**src/rtl/ctrl_fsm.sv**
```systemverilog
// Multi-cycle control unit for the accumulator core: fetches one instruction, decodes it
// and sequences FETCH/EXEC/MEM/WB with instruction- and data-memory handshakes.
module ctrl_fsm #(
    parameter int ALUW    = 2,
    parameter int JW      = 2,
    parameter int RAW     = 2,
    parameter int IW      = 9,
    parameter int TIMEOUT = 16,
    parameter int CNTW    = 16
) (
    input  logic            Clk,
    input  logic            Reset,
    input  logic            start,
    input  logic [IW-1:0]   instr_in,
    input  logic            instr_valid,
    input  logic            mem_ack,
    output logic            instr_req,
    output logic [ALUW-1:0] Aluop,
    output logic [JW-1:0]   Jptr,
    output logic [RAW-1:0]  Ra,
    output logic [RAW-1:0]  Wd,
    output logic [RAW-1:0]  Rb,
    output logic            WenR,
    output logic            WenD,
    output logic            Str,
    output logic            Ldr,
    output logic            mem_req,
    output logic            pc_adv,
    output logic            busy,
    output logic            done,
    output logic            timeout_err,
    output logic [CNTW-1:0] instr_count,
    output logic [2:0]      state_dbg
);

    // Handshakes: an instruction transfers on a rising edge where instr_req and instr_valid
    // are both high; a data access completes on a rising edge where mem_req and mem_ack are
    // both high. instr_req/mem_req are held until the transfer completes (or MEM times out).
    localparam int WAITW = (TIMEOUT > 1) ? $clog2(TIMEOUT) : 1;
    localparam logic [WAITW-1:0] WAIT_LAST = WAITW'(TIMEOUT - 1);

    typedef enum logic [2:0] {
        S_IDLE  = 3'd0,
        S_FETCH = 3'd1,
        S_EXEC  = 3'd2,
        S_MEM   = 3'd3,
        S_WB    = 3'd4,
        S_HALT  = 3'd5
    } state_t;

    state_t           state, state_nxt;
    logic [IW-1:0]    ir;
    logic [WAITW-1:0] wait_cnt;
    logic             is_halt, is_load, is_alu;
    logic             timeout_hit;

    // Class priority: H over L over W; none of them set means STORE.
    assign is_halt = ir[IW-1];
    assign is_load = !ir[IW-1] && ir[IW-2];
    assign is_alu  = !ir[IW-1] && !ir[IW-2] && ir[IW-3];

    assign Aluop     = ir[ALUW-1:0];
    assign Jptr      = ir[ALUW+JW-1:ALUW];
    assign Ra        = ir[ALUW+JW+RAW-1:ALUW+JW];
    assign Wd        = ir[ALUW+JW+RAW-1:ALUW+JW];
    assign Rb        = '0;
    assign state_dbg = state;

    // An ack arriving on the last allowed cycle takes priority over the fault.
    assign timeout_hit = (state == S_MEM) && !mem_ack && (wait_cnt == WAIT_LAST);

    always_ff @(posedge Clk) begin
        if (Reset) begin
            state       <= S_IDLE;
            ir          <= '0;
            wait_cnt    <= '0;
            instr_count <= '0;
            timeout_err <= 1'b0;
        end else begin
            state <= state_nxt;
            if (state == S_FETCH && instr_valid)
                ir <= instr_in;
            if (state == S_EXEC)
                wait_cnt <= '0;
            else if (state == S_MEM && !mem_ack)
                wait_cnt <= wait_cnt + WAITW'(1);
            if (timeout_hit)
                timeout_err <= 1'b1;
            if (pc_adv && instr_count != {CNTW{1'b1}})
                instr_count <= instr_count + CNTW'(1);
        end
    end

    always_comb begin
        state_nxt = state;
        instr_req = 1'b0;
        WenR      = 1'b0;
        WenD      = 1'b0;
        Str       = 1'b0;
        Ldr       = 1'b0;
        mem_req   = 1'b0;
        pc_adv    = 1'b0;
        busy      = 1'b0;
        done      = 1'b0;
        case (state)
            S_IDLE: begin
                if (start)
                    state_nxt = S_FETCH;
            end
            S_FETCH: begin
                busy      = 1'b1;
                instr_req = 1'b1;
                if (instr_valid)
                    state_nxt = S_EXEC;
            end
            S_EXEC: begin
                busy = 1'b1;
                if (is_halt) begin
                    state_nxt = S_HALT;
                end else if (is_alu) begin
                    WenR      = 1'b1;
                    pc_adv    = 1'b1;
                    state_nxt = S_FETCH;
                end else begin
                    state_nxt = S_MEM;
                end
            end
            S_MEM: begin
                busy    = 1'b1;
                mem_req = 1'b1;
                if (is_load) begin
                    Ldr = 1'b1;
                end else begin
                    WenD = 1'b1;
                    Str  = 1'b1;
                end
                if (mem_ack) begin
                    if (is_load) begin
                        state_nxt = S_WB;
                    end else begin
                        pc_adv    = 1'b1;
                        state_nxt = S_FETCH;
                    end
                end else if (timeout_hit) begin
                    state_nxt = S_HALT;
                end
            end
            S_WB: begin
                busy      = 1'b1;
                WenR      = 1'b1;
                Ldr       = 1'b1;
                pc_adv    = 1'b1;
                state_nxt = S_FETCH;
            end
            S_HALT: begin
                done = 1'b1;
            end
            default: begin
                state_nxt = S_IDLE;
            end
        endcase
    end

endmodule

```
**config.mk**
```make
export PLATFORM = asap7
export DESIGN_NAME = ctrl_fsm
export DESIGN_NICKNAME = d
export VERILOG_FILES = /design/src/rtl/ctrl_fsm.sv
export SDC_FILE = /design/constraint.sdc
export NUM_CORES = 1
export LEC_CHECK = 0
export BUFFER_PORTS_ARGS = -buffer_cell BUFx2_ASAP7_75t_R
export CAP_MARGIN = 40
export CORE_AREA = 1.5 1.5 8.5 8.7
export CORNER = WC
export DETAILED_ROUTE_END_ITERATION = 7
export DIE_AREA = 0 0 10 10.2
export PLACE_DENSITY = 0.83
export REMOVE_ABC_BUFFERS = 1
export SYNTH_ARGS = -nofsm -noshare
export SYNTH_HDL_FRONTEND = slang
export SYNTH_SLANG_ARGS = --single-unit
```
**constraint.sdc**
```tcl
# times in ps, capacitances in fF
create_clock -name Clk -period 610 [get_ports Clk]
set_input_delay 122 -clock Clk [delete_from_list [all_inputs] [get_ports Clk]]
set_output_delay 122 -clock Clk [all_outputs]
set_load 1 [all_outputs]
```
==> results of run 1 <==
worst min path at each step:
stage | end | cells after the start | start
after floorplan | instr_count[4] | 1 | instr_count[4]
after global placement | instr_count[4] | 1 | instr_count[4]
after detailed placement | instr_count[4] | 1 | instr_count[4]
after CTS | instr_count[15] | 2 | Reset
after global routing | instr_count[15] | 2 | Reset
final | instr_count[15] | 2 | Reset
per-layer routing:
| metal | part of all wire, % | vias to the layer above | global-route usage, % |
|---|---|---|---|
| M1 | - | 837 | - |
| M2 | 38 | 1061 | 13.66 |
| M3 | 47 | 114 | 12.50 |
| M4 | 11 | 35 | 3.822 |
| M5 | 3.9 | 0 | 2.500 |
| M6 | 0 | 0 | 0 |
| M7 | 0 | - | 0 |
cell usage after synthesis (all sizes together):
cell type   n
INV        38
DFFHQN     33
BUF        32
AO21       22
AND3       19
OA211      14
NAND2      13
NOR2        7
OA21        7
AND2        6
OR3         6
OR4         6
OR5         6
AND4        5
AOI21       5
AND5        4
AOI211      3
OR2         3
AO31        2
NOR3        1
OAI21       1
TIELO       1
XNOR2       1
XOR2        1
worst reg2reg max path: cells and delay by family, from the launching register on:
kind	cells	stage delay, ps
simple gates	3	161
buf+inv	1	63
flops	1	115
compound gates	2	82
per-stage QoR:
step,cells,util [%],setup slack (ps)
finish,314,63.06,33.08
global route,314,63.06,10.50
CTS,314,63.06,30.88
detailed placement,308,61.90,124.2
global placement,308,61.90,128.0
floorplan,205,-,139.4
power breakdown:
| group | total (mW) | switching, mW | internal [mW] |
|---|---|---|---|
| Sequential | 0.0545 | 0.00149 | 0.0530 |
| Clock | 0.0277 | 0.0158 | 0.0119 |
| Combinational | 0.0194 | 0.00965 | 0.00944 |
| Total | 0.102 | 0.0269 | 0.0743 |
sequential cells by signal, indices dropped and copies added (netlist names):
signal and cells:
wait_cnt 4, instr_count 16, ir 9, timeout_err 1, state_dbg 3
layout make-up:
class | count | area share (%)
sequential | 33 | 31.21
timing repair buffer | 51 | 12.06
tap | 52 | 4.917
tie | 2 | 0.2837
multi-input combinational | 132 | 43.88
clock buffer | 6 | 1.844
inverter | 38 | 5.816
cells by family (layout without fill, tap and decap cells):
kind of cell	count (synthesis)	after routing	synth area share [%]
AND/OR/NAND/NOR	76	76	26.30
flip-flops	33	33	34.92
XOR/XNOR	2	2	1.164
other	1	2	0.1587
AO/OA/AOI/OAI	54	54	21.64
buffers and inverters	70	95	15.82
==> key figures, run 1 <==
Routing
  • M3 routed WL: approximately 250 um
  • Antenna-violating nets left: 0
  • Routed WL: ~540 um
  • DRT Pass-1 Iters: 3
  • M4 WL: about 60 um
  • Via/cell ratio: 6.519
  • Detail-routed net length per standard cell: roughly 1.7 um
  • Routed M2 length: about 200 um
  • DRT iter0 DRCs: 33
  • Via count: just over 2000
  • DRC violations left: 0

Clocking
  • Worst skew pair latency: ~77 ps
  • Clock sinks: 33
  • H-tree depth: 2
  • CTS tree: done
  • Clock buffer depth: 2
  • Post-CTS resize count: 0
  • Root Driver: BUFx2
  • CTS Hold Bufs: 0
  • Clock-pin slew on the worst setup and hold paths: 47 ps
  • # Post-CTS Setup Buffers: 0
  • Num CTS Buffers: 5

Worst setup path
  • Reg2reg setup slack: 169 ps
  • Setup crit start: state_dbg[0]
  • Slowest cell on crit path: DFFHQNx1
  • CP startpoint kind: flop
  • Critical Path Sink Type: primary output
  • Reg2Reg Depth: 6
  • Crit Path Class: reg -> out
  • CP max stage delay: about 120 ps
  • CP cell instances: AND2x2, AND5x1, AOI211x1, INVx3, BUFx2
  • Buf/Inv on CP: 2
  • Critical path data required time: 488 ps
  • Critical path depth: 5
  • Maximum fanout along the worst path: 22
  • R2R Path Start: state_dbg[0]
  • CP Data Arrival Time: 455 ps
  • Worst Setup EP: pc_adv
  • Top delay family on crit path: simple AND/OR/NAND/NOR gates
  • FF-to-FF End: instr_count[14]

Pwr
  • Leakage: 402.1 nW
  • Maximum vdd drop: around 0.81 mV
  • Pwr Density: between 3000 and 4000 nW/um^2
  • Pwr Total: 0.1016 mW

Finish
  • Most common cell after layout, fill and taps aside: BUFx2
  • Share of cells above drive strength 1: 38.17%
  • Fill cells: just under 300
  • Post-route cell area: between 30 and 40 sq um
  • Fin nets: approximately 280
  • Area growth from synthesis to layout: 11.91%
  • Commonest non-fill, non-tap cells in the layout: 56 x BUFx2, 34 x INVx1, 33 x DFFHQNx1, 22 x AO21x1
  • Ant diodes: 0
  • Register area: 9.623 sq um
  • Area of the multi-input gates: 13.53 sq um

STA
  • Final hold vios: 0
  • Crit path time final: between 500 and 600 ps
  • Tightest Pin Transition: 238.4 ps
  • Setup_tns: 0 ps
  • Slew margin rel.: around 25%
  • Fin Clk Skew: ~8.4 ps
  • Max Fclk: around 1700 MHz
  • Final Max Slew Viols: 0
  • Hold_ws: approximately 76 ps
  • RSZ-0062 raised after global routing: false
  • Post-route clock period utilization: 94.58%
  • Final setup viols: 0

Flow run
  • MaxCap Viol Count: 0

Floorplanning
  • IO Count: 53
  • Core area: roughly 49 sq um
  • Die area: approximately 100 sq um
  • Die Y: ~10 um
  • Die X: 10 um
  • Num rows: 26
  • Initial Util: a little under three fifths

Global routing
  • Vias in the first global route: about 1900
  • Global-route wire length before repair: 866 um
  • All-Layer GR Usage: 6.645%
  • Largest net degree at the start of global routing: 25
  • Total gr overflow: 0

Yosys
  • Yosys top cell by area: DFFHQNx1
  • Synth Instances: ~240
  • Sequential share of the synthesized area: a little over a third
  • Unique masters post-synth: 30
  • Post-synthesis sequential element count: 33
  • Top cells by area, synth: DFFHQNx1 35%, BUFx2 7.4%, AO21x1 7.0%, OA211x2 5.9%, INVx1 5.4%
  • Synthesized cell area: ~28 sq um
  • Yosys warns: 1
  • Avg Cell Area, Syn: between 0.1 and 0.15 sq um
  • Top-area cell type share of the netlist area: 34.92%

Outcome
  • Status: completed

Placed design
  • IO buf count: 50
  • Dpl cell area: 30.27 sq um
  • Final GP Congestion: 0.5219
  • Post-detail-place hpwl: roughly 420 um

Hold path
  • Min-Delay Path Class: in -> reg
Power figures use the tool's default switching activity.
==> run 2, diff against run 1 <==
--- a/config.mk
+++ b/config.mk
@@ -11,7 +11,7 @@
 export CORNER = WC
 export DETAILED_ROUTE_END_ITERATION = 7
 export DIE_AREA = 0 0 10 10.2
-export PLACE_DENSITY = 0.83
+export PLACE_DENSITY_LB_ADDON = 0.25
 export REMOVE_ABC_BUFFERS = 1
 export SYNTH_ARGS = -nofsm -noshare
 export SYNTH_HDL_FRONTEND = slang
==> run 2 against run 1 <==
- utilization up 0.18 points
- critical path depth unchanged
- final cell count up 0.96%
- non-clock buffer count up 1
- sequential power about the same
- clock skew down 0.92 ps
- wire length down 1.7%
- sequential cell count unchanged
- register-to-register slack about the same
- count of clock-buffer cells in the layout up 2
- worst hold slack better by 1.7 ps
- global-route usage down 0.083 points
- largest power group unchanged
==> key figures, run 2 (same netlist as run 1, synthesis figures left out) <==
STA
  • Fin worst setup slack: ~34 ps
  • RSZ-0062 raised after global routing: false
  • Fin Clk Skew: around 7.5 ps
  • Max Fclk: roughly 1700 MHz
  • Final Max Slew Viols: 0
  • Crit path time final: just under 600 ps
  • Final hold vios: 0
  • Tightest Pin Transition: roughly 180 ps
  • Final setup viols: 0
  • Setup_tns: 0 ps
  • Slew margin rel.: between 40% and 50%
  • Post-route clock period utilization: 94.45%

Finish
  • Fin nets: 278
  • Top Registers: instr_count (16), ir (9), wait_cnt (4)
  • Commonest non-fill, non-tap cells in the layout: 60 x BUFx2, 34 x INVx1, 33 x DFFHQNx1, 22 x AO21x1
  • Most common cell after layout, fill and taps aside: BUFx2
  • Area growth from synthesis to layout: 12.22%
  • Register with the most flip-flops: instr_count
  • Share of cells above drive strength 1: 38.87%
  • Post-route non-filler standard cell count: ~320
  • Ant diodes: 0
  • Max reg flops: 16

Worst setup path
  • CP max stage delay: 114 ps
  • CP startpoint kind: flop
  • R2R Path Start: state_dbg[0]
  • Slowest cell on crit path: DFFHQNx1
  • FF-to-FF End: instr_count[14]
  • Top delay family on crit path: simple AND/OR/NAND/NOR gates
  • Maximum fanout along the worst path: 22
  • Reg2reg setup slack: 169 ps
  • Critical Path Sink Type: primary output
  • Crit Path Class: reg -> out
  • CP cell instances: AND2x2, AND5x1, AOI211x1, INVx3, BUFx2
  • Buf/Inv on CP: 2
  • Reg2Reg Depth: 6
  • Critical path data required time: between 400 and 500 ps
  • CP Data Arrival Time: between 400 and 500 ps

Floorplanning
  • Die area: between 100 and 150 sq um
  • Die Y: 10.20 um
  • Die X: approximately 10 um
  • Core area: slightly below 50 sq um
  • Initial Util: between 50% and 60%
  • Num rows: 26
  • IO Count: 53

Clocking
  • Clock buffer depth: 2
  • Clock sinks: 33
  • Clock-pin slew on the worst setup and hold paths: about 44 ps
  • # Post-CTS Setup Buffers: 0
  • Root Driver: BUFx2
  • Post-CTS resize count: 0
  • Worst skew pair latency: between 70 and 80 ps
  • CTS Hold Bufs: 0
  • H-tree depth: 2
  • CTS tree: done
  • Num CTS Buffers: 5

Pwr
  • Seq pwr share: 54.7%
  • Combinational share of power: between 15 and 20%
  • Clock power frac: approximately 26%
  • Psw: 0.02660 mW
  • Maximum vdd drop: 0.7273 mV
  • Pwr Density: 3224 nW/um^2
  • Internal cell power: roughly 0.073 mW
  • Leakage: 401.6 nW
  • Sw Ratio: approximately a quarter

Global routing
  • All-Layer GR Usage: 6.562%
  • Largest net degree at the start of global routing: 23
  • Total gr overflow: 0
  • Vias in the first global route: just under 2000
  • Global-route wire length before repair: 862 um

Placed design
  • Final GP Congestion: approximately 0.53
  • Pre-CTS setup slack: roughly 120 ps
  • IO buf count: 50
  • Placed Instances: ~310
  • Post-detail-place hpwl: between 400 and 500 um

Flow run
  • MaxCap Viol Count: 0

Outcome
  • Status: completed

Routing
  • Antenna-violating nets left: 0
  • Via/cell ratio: about 6.7
  • DRT iter0 DRCs: 42
  • DRC violations left: 0
  • Detail-routed net length per standard cell: 1.678 um
  • Via count: ~2100
  • Routed WL: ~530 um
  • DRT Pass-1 Iters: 2

Hold path
  • Min-Delay Path Class: in -> reg
  • Hold_sp: Reset
  • Hold Path End: instr_count[15]
  • WHS Path Cells: 2
## run 2: layout make-up
class	count	area, sq um
fillers	291	17.98
multi-input cells	132	13.53
flip-flops and latches	33	9.623
repair buffers	52	3.791
inverters	38	1.793
well taps	52	1.516
clock buffers	8	0.5832
tie cells	2	0.08748
## run 2: routing by layer
layer / vias up / routed length (um) / global-route usage, %
M1: 841 / - / -
M2: 1104 / 195 / 12.97
M3: 140 / 250 / 12.62
M4: 31 / 64 / 4.100
M5: 0 / 21 / 2.373
M6: 0 / 0 / 0
M7: - / 0 / 0
## run 2: worst max path at each step
stage,startpoint,endpoint,slack [ps],depth (start not counted)
after global routing,state_dbg[0],pc_adv,13,5
after detailed placement,state_dbg[0],pc_adv,123,5
after CTS,state_dbg[0],pc_adv,33,5
after global placement,state_dbg[0],pc_adv,128,5
final,state_dbg[0],pc_adv,34,5
after floorplan,state_dbg[1],pc_adv,139,4
## run 2: through the flow
step	total power, mW	area [sq um]	util, %	hold WS, ps
after floorplan	0.06989	25.03	-	80.42
after global placement	0.07599	30.34	62.05	84.01
after detailed placement	0.07611	30.34	62.05	84.19
after CTS	0.1002	30.92	63.24	76.50
after global routing	0.1027	30.92	63.24	74.74
final	0.09970	30.92	63.24	77.81
## run 2: power groups by stage
stage                     Sequential (mW)  Combinational (mW)  Clock (mW)
final                              0.0545              0.0195      0.0257
after detailed placement           0.0567              0.0194           0
after CTS                          0.0545              0.0195      0.0262
after global placement             0.0567              0.0193           0
after floorplan                    0.0565              0.0134           0
after global routing               0.0546              0.0205      0.0276
